--- src/rtl/enc8to3_pending.sv ---
// enc8to3_pending: sticky 8-bit request capture with a fixed-priority
// 8-to-3 encode, presented one index at a time over valid/ready.
module enc8to3_pending (
    input  logic       clk,
    input  logic       rst_n,
    input  logic [7:0] req,
    input  logic       ready,
    output logic       valid,
    output logic [2:0] code,
    output logic [7:0] pending,
    output logic       busy
);

    typedef enum logic {
        IDLE    = 1'b0,
        PRESENT = 1'b1
    } state_t;

    state_t     state_q;
    state_t     state_n;
    logic [7:0] pend_q;
    logic [7:0] pend_n;
    logic [7:0] clr_mask;
    logic [2:0] code_q;
    logic [2:0] code_n;
    logic [2:0] enc;

    // Fixed-priority encode of the pending register, bit 7 wins.
    always_comb begin
        enc = 3'd0;
        priority case (1'b1)
            pend_q[7]: enc = 3'd7;
            pend_q[6]: enc = 3'd6;
            pend_q[5]: enc = 3'd5;
            pend_q[4]: enc = 3'd4;
            pend_q[3]: enc = 3'd3;
            pend_q[2]: enc = 3'd2;
            pend_q[1]: enc = 3'd1;
            pend_q[0]: enc = 3'd0;
            default:   enc = 3'd0;
        endcase
    end

    // Next state, latched code and the accept clear mask.
    always_comb begin
        state_n  = state_q;
        code_n   = code_q;
        clr_mask = 8'h00;
        case (state_q)
            IDLE: begin
                if (pend_q != 8'h00) begin
                    code_n  = enc;
                    state_n = PRESENT;
                end
            end
            PRESENT: begin
                if (ready) begin
                    clr_mask = 8'h01 << code_q;
                    state_n  = IDLE;
                end
            end
            default: state_n = IDLE;
        endcase
        pend_n = (pend_q & ~clr_mask) | req;
    end

    // State, code and pending registers; new requests override the clear.
    always_ff @(posedge clk or negedge rst_n) begin
        if (!rst_n) begin
            state_q <= IDLE;
            code_q  <= 3'd0;
            pend_q  <= 8'h00;
        end else begin
            state_q <= state_n;
            code_q  <= code_n;
            pend_q  <= pend_n;
        end
    end

    assign valid   = (state_q == PRESENT);
    assign code    = code_q;
    assign pending = pend_q;
    assign busy    = valid | (|pend_q);

endmodule

--- config.mk ---
export PLATFORM = asap7
export DESIGN_NAME = enc8to3_pending
export DESIGN_NICKNAME = d
export VERILOG_FILES = /design/src/rtl/enc8to3_pending.sv
export SDC_FILE = /design/constraint.sdc
export NUM_CORES = 1
export LEC_CHECK = 0
export BUFFER_PORTS_ARGS = -buffer_cell BUFx2_ASAP7_75t_R
export CAP_MARGIN = 20
export CORE_MARGIN = 0.5
export CORE_UTILIZATION = 52
export CORNER = BC
export DETAILED_ROUTE_END_ITERATION = 16
export GPL_TIMING_DRIVEN = 1
export PLACE_DENSITY = 0.79
export SYNTH_ARGS = -nofsm -noshare
export SYNTH_HDL_FRONTEND = slang
export SYNTH_SLANG_ARGS = --single-unit
--- constraint.sdc ---
# times in ps, capacitances in fF
create_clock -name clk -period 420 [get_ports clk]
set_clock_uncertainty 20 [all_clocks]
set_input_delay 126 -clock clk [delete_from_list [all_inputs] [get_ports clk]]
set_output_delay 126 -clock clk [all_outputs]
set_load 2 [all_outputs]
==> summary.txt, run 1 <==
Placed design
  – Port Buf Inserts: 23
  – Post-DP HPWL: 136 µm
  – Pre-CTS setup slack: 149 ps
  – Inst Count DP: 124
  – Routability cong.: 0.505

Timing
  – Worst rel slew slack: 85.3%
  – Final hold violation count: 0
  – Final setup viols: 0
  – Fin crit share: 73.2%
  – Peak Freq: 3250 MHz
  – Minimum clock period: 307 ps
  – Least-Margin Pin Slew: 47.1 ps
  – Max-slew violation count: 0
  – Unrepaired setup endpoints after global routing: no
  – Setup slack after layout: 113 ps
  – Setup TNS: 0 ps

Finish
  – Fraction of layout instances using a drive strength above 1: 41.8%
  – Final Non-Filler Cells: 128
  – Final Util: 74.0%
  – Register area: 4.55 µm²
  – N_diodes: 0
  – Synth-to-Final Area Change: 37.1%
  – Number of fill cells in the layout: 81
  – Footprint of the multi-input gates: 3.48 µm²
  – Fin nets: 110

Global route
  – First-pass GRT wire length: 277 µm
  – Largest net degree at the start of global routing: 13
  – Vias in the first global route: 666
  – Total GRT Usage: 9.10%
  – GR Overflow Total: 0

Worst setup path
  – Startpoint types: register
  – Critical path class: reg2out
  – Crit path max-delay family: simple AND/OR/NAND/NOR gates
  – Data required time of the worst path: 274 ps
  – Worst Path Buf+Inv: 1
  – Max FO, Critical Path: 4
  – CP max stage delay: 50 ps
  – Worst setup EP type: output pin
  – CP cell instances: AND4x1 > NAND2x1 > OR2x6 > BUFx2
  – Slowest CP cell: DFFASRHQNx1
  – Number of cells on the critical path: 4
  – Worst EP arrival: 161 ps
  – Worst r2r path cells: 4

Logic synthesis
  – Synth warn: 1
  – Mapped cell area: 8.85 µm²
  – Post-synthesis async set-or-reset flop share: 100%
  – Unique masters post-synth: 19
  – Post-synth top area cell: DFFASRHQNx1
  – Yosys reg bits: 12
  – Mapped Avg Cell Area: 0.145 µm²
  – Commonest cells post-synth: 12 x DFFASRHQNx1, 9 x INVx1, 6 x AO21x1, 6 x OR3x1
  – Seq/Total Area, Yosys: 51.4%
  – Share of the synthesized area in the top cell type: 51.4%
  – Synth Flop Type: DFFASRHQNx1
  – Cells after Synth: 61
  – Largest cells by area after synthesis: DFFASRHQNx1 51%, AO21x1 5.9%, OR3x1 5.9%
  – Most common cell in the synthesized netlist: DFFASRHQNx1

Routing
  – Vias per cell: 5.66
  – DRT Wirelength: 169 µm
  – Post-route antenna net violation count: 0
  – DR vias: 724
  – DR iter-0 viols: 5
  – Per-cell routed wire length: 1.32 µm
  – Drt drc: 0
  – Initial DRT Pass Iterations: 2

Pwr
  – Power, Total: 93.4 µW
  – VDD IR max: 0.00236 V
  – Lkg Pwr: 0.00671 µW
  – PwrDens: 7700 nW/µm²

Clock network
  – CTS tree: done
  – Post-CTS Setup Repair Bufs: 0
  – Post-cts hold buffer count: 0
  – CTS resizes: 0
  – Clock latency on the worst-skew pair: 30 ps
  – CTS max path bufs: 2
  – Clk sink count: 12
  – Htree depth: 1
  – CTS buffer count: 3
  – Clock slew at reported path FFs: 16 ps
  – Root Buffer: BUFx2

Floorplan
  – DIE HEIGHT: 5.13 µm
  – Width of the chip: 5.13 µm
  – Io pins: 24
  – Die area: 26.3 µm²
  – Initial Util: 54.0%
  – Core Region: 16.4 µm²
  – FP Rows: 15

Min path
  – Worst Hold Depth: 1
  – Hold Crit Class: reg2reg

Job
  – Max-cap violations: 0

Run status
  – Status: finished clean
[metal layers]
layer  share of wire [%]  wire, µm  vias up  GRT usage, %
M1                     -         -      272             -
M2                    34        58      371          20.7
M3                    49        83       66          18.5
M4                    12        20       15          2.90
M5                   3.6         6        0          2.44
M6                     0         0        0             0
M7                     0         0        -             0
[metrics by stage]
step / area (µm²) / hold WS (ps)
2_1_floorplan: 9.33 / 27.4
3_3_place_gp: 11.7 / 31.1
3_5_place_dp: 11.7 / 31.3
4_1_cts: 12.1 / 31.6
5_1_grt: 12.1 / 33.1
6_report: 12.1 / 31.5
[area by class of cell]
| cell class | instances | share of cell area [%] |
|---|---|---|
| flip-flops and latches | 12 | 37.5 |
| multi-input cells | 34 | 28.7 |
| repair buffers | 23 | 13.8 |
| well taps | 30 | 7.21 |
| inverters | 13 | 5.17 |
| tie cells | 12 | 4.33 |
| clock buffers | 4 | 3.25 |
[power by group]
| part | total [µW] | internal (µW) | switching [µW] |
|---|---|---|---|
| clock network | 34.4 | 20.2 | 14.1 |
| logic | 16.1 | 7.15 | 8.91 |
| registers | 43.0 | 40.1 | 2.87 |
| total | 93.4 | 67.5 | 25.9 |
[sequential cells by signal, summed over array words and instances (netlist names)]
| register | count |
|---|---|
| valid | 1 |
| code | 3 |
| pending | 8 |
[kinds of logic (layout without fill, tap and decap cells)]
group           after synthesis  count (layout)  share of synthesized area [%]
flops                        12              12                           51.4
simple gates                 18              18                           20.9
compound gates               16              16                           18.5
other cells                   1              12                          0.494
buf+inv                      14              40                           8.73
[final timing paths]
path / startpoint / slack [ps] / to
worst max-delay path: pending[2]$_DFF_PN0_ / 113 / busy
worst min-delay path: code[1]$_DFFE_PN0P_ / 31 / code[1]$_DFFE_PN0P_
worst max register to register: valid$_DFF_PN0_ / 257 / code[0]$_DFFE_PN0P_
worst min register to register: code[1]$_DFFE_PN0P_ / 31 / code[1]$_DFFE_PN0P_
max in group asynchronous: rst_n / 294 / pending[0]$_DFF_PN0_
min in group asynchronous: rst_n / 76 / pending[5]$_DFF_PN0_
[cells in the final DEF (no fill, tap or decap), types with 2 or more instances in the layout]
cell / n
AO21x1: 6
DFFASRHQNx1: 12
AND2x2: 2
BUFx2: 26
AO21x2: 4
INVx1: 9
TIEHIx1: 12
OR5x1: 4
OR3x1: 6
OA21x2: 2
OAI21x1: 2
NAND2x1: 2
INVx2: 4
Note: power is estimated with default switching activity, not from simulation.
==> run 2: changes to the inputs <==
- CORE_UTILIZATION: 52 -> 44
- PLACE_DENSITY: 0.79 -> 0.72
- clock period: 420 -> 280 ps (I/O delays scaled with it)
==> summary.txt, run 2 (synthesized netlist as in run 1, its figures left out) <==
Placed design
  – Area after DPL: 11.8 µm² (+0.50%)
  – Pre-CTS setup slack: 51.9 ps (-96.8 ps)
  – Routability cong.: 0.516 (+2.2%)
  – Post-DP HPWL: 140 µm (+2.7%)
  – Port Buf Inserts: 23 (unchanged)
  – Inst Count DP: 126 (+1.6%)

Routing
  – DR vias: 710 (-1.9%)
  – Post-route antenna net violation count: 0 (unchanged)
  – Initial DRT Pass Iterations: 2 (unchanged)
  – Vias per cell: 5.50 (-2.7%)
  – Per-cell routed wire length: 1.31 µm (-0.78%)
  – DR iter-0 viols: 7 (+2)
  – DRT Wirelength: 169 µm (unchanged)
  – Drt drc: 0 (unchanged)

Timing
  – Unrepaired setup endpoints after global routing: no
  – Fin crit share: 93.9%
  – Max-slew violation count: 0 (unchanged)
  – Peak Freq: 3800 MHz
  – Setup slack after layout: 16.9 ps (-95.7 ps)
  – Final setup viols: 0 (unchanged)
  – Final hold violation count: 0 (unchanged)
  – Setup TNS: 0 ps (unchanged)
  – Hold WS: 32.5 ps (+1.03 ps)
  – Worst rel slew slack: 85.4% (about the same)
  – Least-Margin Pin Slew: 46.9 ps (-0.247 ps)
  – Minimum clock period: 263 ps

Floorplan
  – Width of the chip: 5.48 µm (+7.0%)
  – Io pins: 24 (unchanged)
  – FP Rows: 16 (+1)
  – Core Region: 19.1 µm² (+17%)
  – Initial Util: 46.3% (-7.7 points)
  – DIE HEIGHT: 5.48 µm (+7.0%)
  – Die area: 30.1 µm² (+15%)

Clock network
  – Clock latency on the worst-skew pair: 29 ps (about the same)
  – CTS resizes: 0 (unchanged)
  – Root Buffer: BUFx2
  – Post-CTS Setup Repair Bufs: 0 (unchanged)
  – CTS tree: done
  – Post-cts hold buffer count: 0 (unchanged)
  – Clk sink count: 12 (unchanged)
  – Clock slew at reported path FFs: 15 ps (-2 ps)
  – CTS buffer count: 3 (unchanged)
  – Htree depth: 1 (unchanged)
  – CTS max path bufs: 2 (unchanged)

Finish
  – Post-route cell area: 12.0 µm² (-0.96%)
  – Largest register FFs: 8 (unchanged)
  – N_diodes: 0 (unchanged)
  – Most frequent cells in the layout: 26 x BUFx2, 12 x DFFASRHQNx1, 12 x TIEHIx1
  – Fin nets: 110 (unchanged)
  – Final Non-Filler Cells: 129 (+0.78%)
  – Fraction of layout instances using a drive strength above 1: 41.2% (-0.60 points)
  – Synth-to-Final Area Change: 35.8%
  – Most common cell after layout, fill and taps aside: BUFx2

Worst setup path
  – Slowest CP cell: DFFASRHQNx1
  – Startpoint types: register
  – Max FO, Critical Path: 5 (+1)
  – CP max stage delay: 50 ps (about the same)
  – Worst setup EP type: output pin
  – CP cell instances: AND4x2 > NAND2x1 > OR2x6 > BUFx2
  – Worst EP arrival: 159 ps (-2 ps)
  – Data required time of the worst path: 176 ps (-98 ps)
  – Critical path class: reg2out

Pwr
  – Lkg Pwr: 0.00656 µW (-2.3%)
  – VDD IR max: 0.00368 V (+56%)
  – PwrDens: 10200 nW/µm² (+33%)

Global route
  – Largest net degree at the start of global routing: 13 (unchanged)
  – Vias in the first global route: 692 (+3.9%)
  – First-pass GRT wire length: 293 µm (+5.8%)
  – GR Overflow Total: 0 (unchanged)
  – Total GRT Usage: 8.06% (-1.0 points)

Min path
  – Hold Crit Class: reg2reg

Job
  – Max-cap violations: 0 (unchanged)

Run status
  – Status: finished clean
[run 2: stage by stage]
step | power [µW] | utilization [%]
2_1_floorplan | 81.5 | -
3_3_place_gp | 89.9 | 61.7
3_5_place_dp | 90.1 | 61.7
4_1_cts | 123 | 62.8
5_1_grt | 127 | 62.8
6_report | 123 | 62.8
[run 2: routing by layer]
metal,track usage [%],wire (µm)
M6,0,0
M5,3.85,8
M7,0,0
M2,18.8,60
M3,15.1,78
M4,2.38,22
[run 2: layout make-up]
cell class                      instances  area [µm²]
Tie cell                               12       0.525
Sequential cell                        12        4.55
Timing Repair Buffer                   23        1.68
Tap cell                               32       0.933
Clock buffer                            3       0.219
Inverter                               13       0.627
Multi-Input combinational cell         34        3.48
Fill cell                             116        7.12
[run 2: path summary, 6_finish.rpt]
check                                          start                   end  slack [ps]  depth (start not counted)
worst max-delay path            pending[6]$_DFF_PN0_                  busy          17                          4
worst min-delay path             code[1]$_DFFE_PN0P_   code[1]$_DFFE_PN0P_          32                          1
worst max register to register       valid$_DFF_PN0_   code[0]$_DFFE_PN0P_         115                          4
worst min register to register   code[1]$_DFFE_PN0P_   code[1]$_DFFE_PN0P_          32                          1
max in group asynchronous                      rst_n  pending[7]$_DFF_PN0_         195                          1
min in group asynchronous                      rst_n  pending[2]$_DFF_PN0_          35                          1
[run 2: power by group]
| group | leakage (µW) | switching [µW] | internal [µW] |
|---|---|---|---|
| Sequential | 0.00154 | 4.30 | 60.2 |
| Combinational | 0.00489 | 13.3 | 10.7 |
| Clock | 0.000130 | 19.7 | 14.5 |
| Total | 0.00656 | 37.3 | 85.4 |
[run 2: critical path: cells and delay by family, from the launching register on]
family | cells | cell delay [ps]
flip-flops | 1 | 50
buffers and inverters | 1 | 15
AND/OR/NAND/NOR | 3 | 63
==> run 3: changes to the inputs <==
- CELL_PAD_IN_SITES_DETAIL_PLACEMENT: unset -> 1
- CELL_PAD_IN_SITES_GLOBAL_PLACEMENT: unset -> 1
- CORE_UTILIZATION: 44 -> 34
- PLACE_DENSITY: 0.72 -> 0.71
==> summary.txt, run 3 (synthesized netlist as in run 1, its figures left out) <==
Timing
  – Final setup viols: 0 (unchanged)
  – Peak Freq: 3780 MHz (-0.65%)
  – Setup TNS: 0 ps (unchanged)
  – Final hold violation count: 0 (unchanged)
  – Minimum clock period: 265 ps (+1.71 ps)
  – Unrepaired setup endpoints after global routing: no
  – Worst rel slew slack: 84.9% (-0.47 points)
  – Max-slew violation count: 0 (unchanged)
  – Fin crit share: 94.6% (+0.61 points)
  – Least-Margin Pin Slew: 48.4 ps (+1.50 ps)

Global route
  – Total GRT Usage: 7.82% (-0.25 points)
  – First-pass GRT wire length: 345 µm (+18%)
  – Vias in the first global route: 772 (+12%)
  – GR Overflow Total: 0 (unchanged)
  – Largest net degree at the start of global routing: 13 (unchanged)

Worst setup path
  – Data required time of the worst path: 176 ps (about the same)
  – Worst r2r path cells: 4 (unchanged)
  – Critical Path Source: pending[6]$_DFF_PN0_
  – Startpoint types: register
  – Critical path class: reg2out
  – Worst setup EP type: output pin
  – Max FO, Critical Path: 5 (unchanged)
  – Worst EP arrival: 161 ps (+2 ps)
  – Reg2reg start: valid$_DFF_PN0_

Routing
  – DRT Wirelength: 211 µm (+25%)
  – M4 Wirelength: 17 µm (-23%)
  – Per-cell routed wire length: 1.59 µm (+21%)
  – Drt drc: 0 (unchanged)
  – Vias per cell: 5.54 (+0.68%)
  – M3 Routed Length: 102 µm (+31%)
  – DR iter-0 viols: 13 (+6)
  – Wl on M2: 80 µm (+33%)
  – DR vias: 737 (+3.8%)
  – Post-route antenna net violation count: 0 (unchanged)
  – Initial DRT Pass Iterations: 2 (unchanged)

Finish
  – Post-route cell area: 12.1 µm² (+0.97%)
  – Footprint of the multi-input gates: 3.48 µm² (unchanged)
  – N_diodes: 0 (unchanged)
  – Fraction of layout instances using a drive strength above 1: 41.2% (unchanged)
  – Number of fill cells in the layout: 177 (+53%)
  – Most common cell after layout, fill and taps aside: BUFx2
  – Synth-to-Final Area Change: 37.1%
  – Register area: 4.55 µm² (unchanged)
  – Fin nets: 110 (unchanged)
  – Largest register FFs: 8 (unchanged)
  – Final Util: 49.7% (-13 points)
  – Most frequent cells in the layout: 26 x BUFx2, 12 x DFFASRHQNx1, 12 x TIEHIx1

Pwr
  – PwrDens: 10200 nW/µm² (+0.20%)
  – Clk pwr share: 28.0% (+0.2 points)
  – Power share of the combinational group: 19.9% (+0.3 points)
  – Lkg Pwr: 0.00656 µW (unchanged)
  – Sw Ratio: 31.2% (+0.81 points)
  – Flop pwr share: 52.1% (-0.5 points)
  – VDD IR max: 0.00336 V (-8.6%)
  – P_sw: 38.7 µW (+3.9%)
  – Cell-internal power: 85.4 µW (about the same)

Clock network
  – Clock latency on the worst-skew pair: 30 ps (about the same)
  – Clock slew at reported path FFs: 15 ps (about the same)
  – CTS buffer count: 3 (unchanged)
  – CTS max path bufs: 2 (unchanged)
  – Htree depth: 1 (unchanged)
  – Root Buffer: BUFx2
  – CTS tree: done
  – CTS resizes: 0 (unchanged)
  – Post-CTS Setup Repair Bufs: 0 (unchanged)
  – Clk sink count: 12 (unchanged)
  – Post-cts hold buffer count: 0 (unchanged)

Placed design
  – Routability cong.: 0.499 (-3.2%)
  – Post-DP HPWL: 171 µm (+22%)
  – Area after DPL: 11.9 µm² (+0.99%)
  – Port Buf Inserts: 23 (unchanged)

Job
  – Max-cap violations: 0 (unchanged)

Run status
  – Status: finished clean

Floorplan
  – Io pins: 24 (unchanged)
  – Die area: 37.2 µm² (+24%)
  – Initial Util: 36.3% (-10 points)
  – FP Rows: 18 (+2)
  – Width of the chip: 6.10 µm (+11%)
  – Core Region: 24.4 µm² (+28%)
  – DIE HEIGHT: 6.10 µm (+11%)

Min path
  – Hold Crit Class: reg2reg
  – Hold Startpoint: code[1]$_DFFE_PN0P_
  – Worst Hold Depth: 1 (unchanged)
run 3: cell counts in the layout (fill, tap and decap cells not counted):
No cell type changed its count.
run 3: power groups by stage:
stage | logic, µW | clock network (µW) | registers, µW
after detailed placement | 24.6 | 0 | 66.1
after global routing | 25.9 | 37.1 | 64.9
final | 24.7 | 34.8 | 64.7
after CTS | 24.6 | 34.8 | 64.6
after global placement | 24.3 | 0 | 66.0
after floorplan | 16.8 | 0 | 64.7
run 3: cell type report:
| type | instances | share of cell area [%] |
|---|---|---|
| clock buffers | 3 | 1.80 |
| tie cells | 12 | 4.33 |
| inverters | 13 | 5.17 |
| repair buffers | 23 | 13.8 |
| well taps | 36 | 8.65 |
| flip-flops and latches | 12 | 37.5 |
| multi-input cells | 34 | 28.7 |
run 3: worst max-delay path, stage by stage, from the launching register on:
cell         delay, ps
DFFASRHQNx1         51
AND4x2              33
NAND2x1             11
OR2x6               20
BUFx2               15
run 3: metrics by stage:
step	setup WS [ps]	power (µW)	hold slack [ps]	std cells
CTS	16.1	124	31.9	133
detailed placement	50.6	90.6	31.7	130
floorplan	69.2	81.5	27.4	72
global route	11.1	128	33.8	133
finish	15.2	124	31.9	133
global placement	51.9	90.2	31.8	130
run 3: metal layers:
metal  track usage (%)  vias up  share of wire, %
M2                17.4      401                38
M5                3.90        0               4.7
M1                   -      271                 -
M6                   0        0                 0
M3                15.2       50                48
M7                   0        -                 0
M4                2.13       15               8.1
run 3: path summary, 6_finish.rpt:
check / to / slack (ps)
min reg2reg: code[1]$_DFFE_PN0P_ / 32
min: code[1]$_DFFE_PN0P_ / 32
max in group asynchronous: pending[7]$_DFF_PN0_ / 195
max reg2reg: code[0]$_DFFE_PN0P_ / 115
max: busy / 15
min in group asynchronous: code[2]$_DFFE_PN0P_ / 35
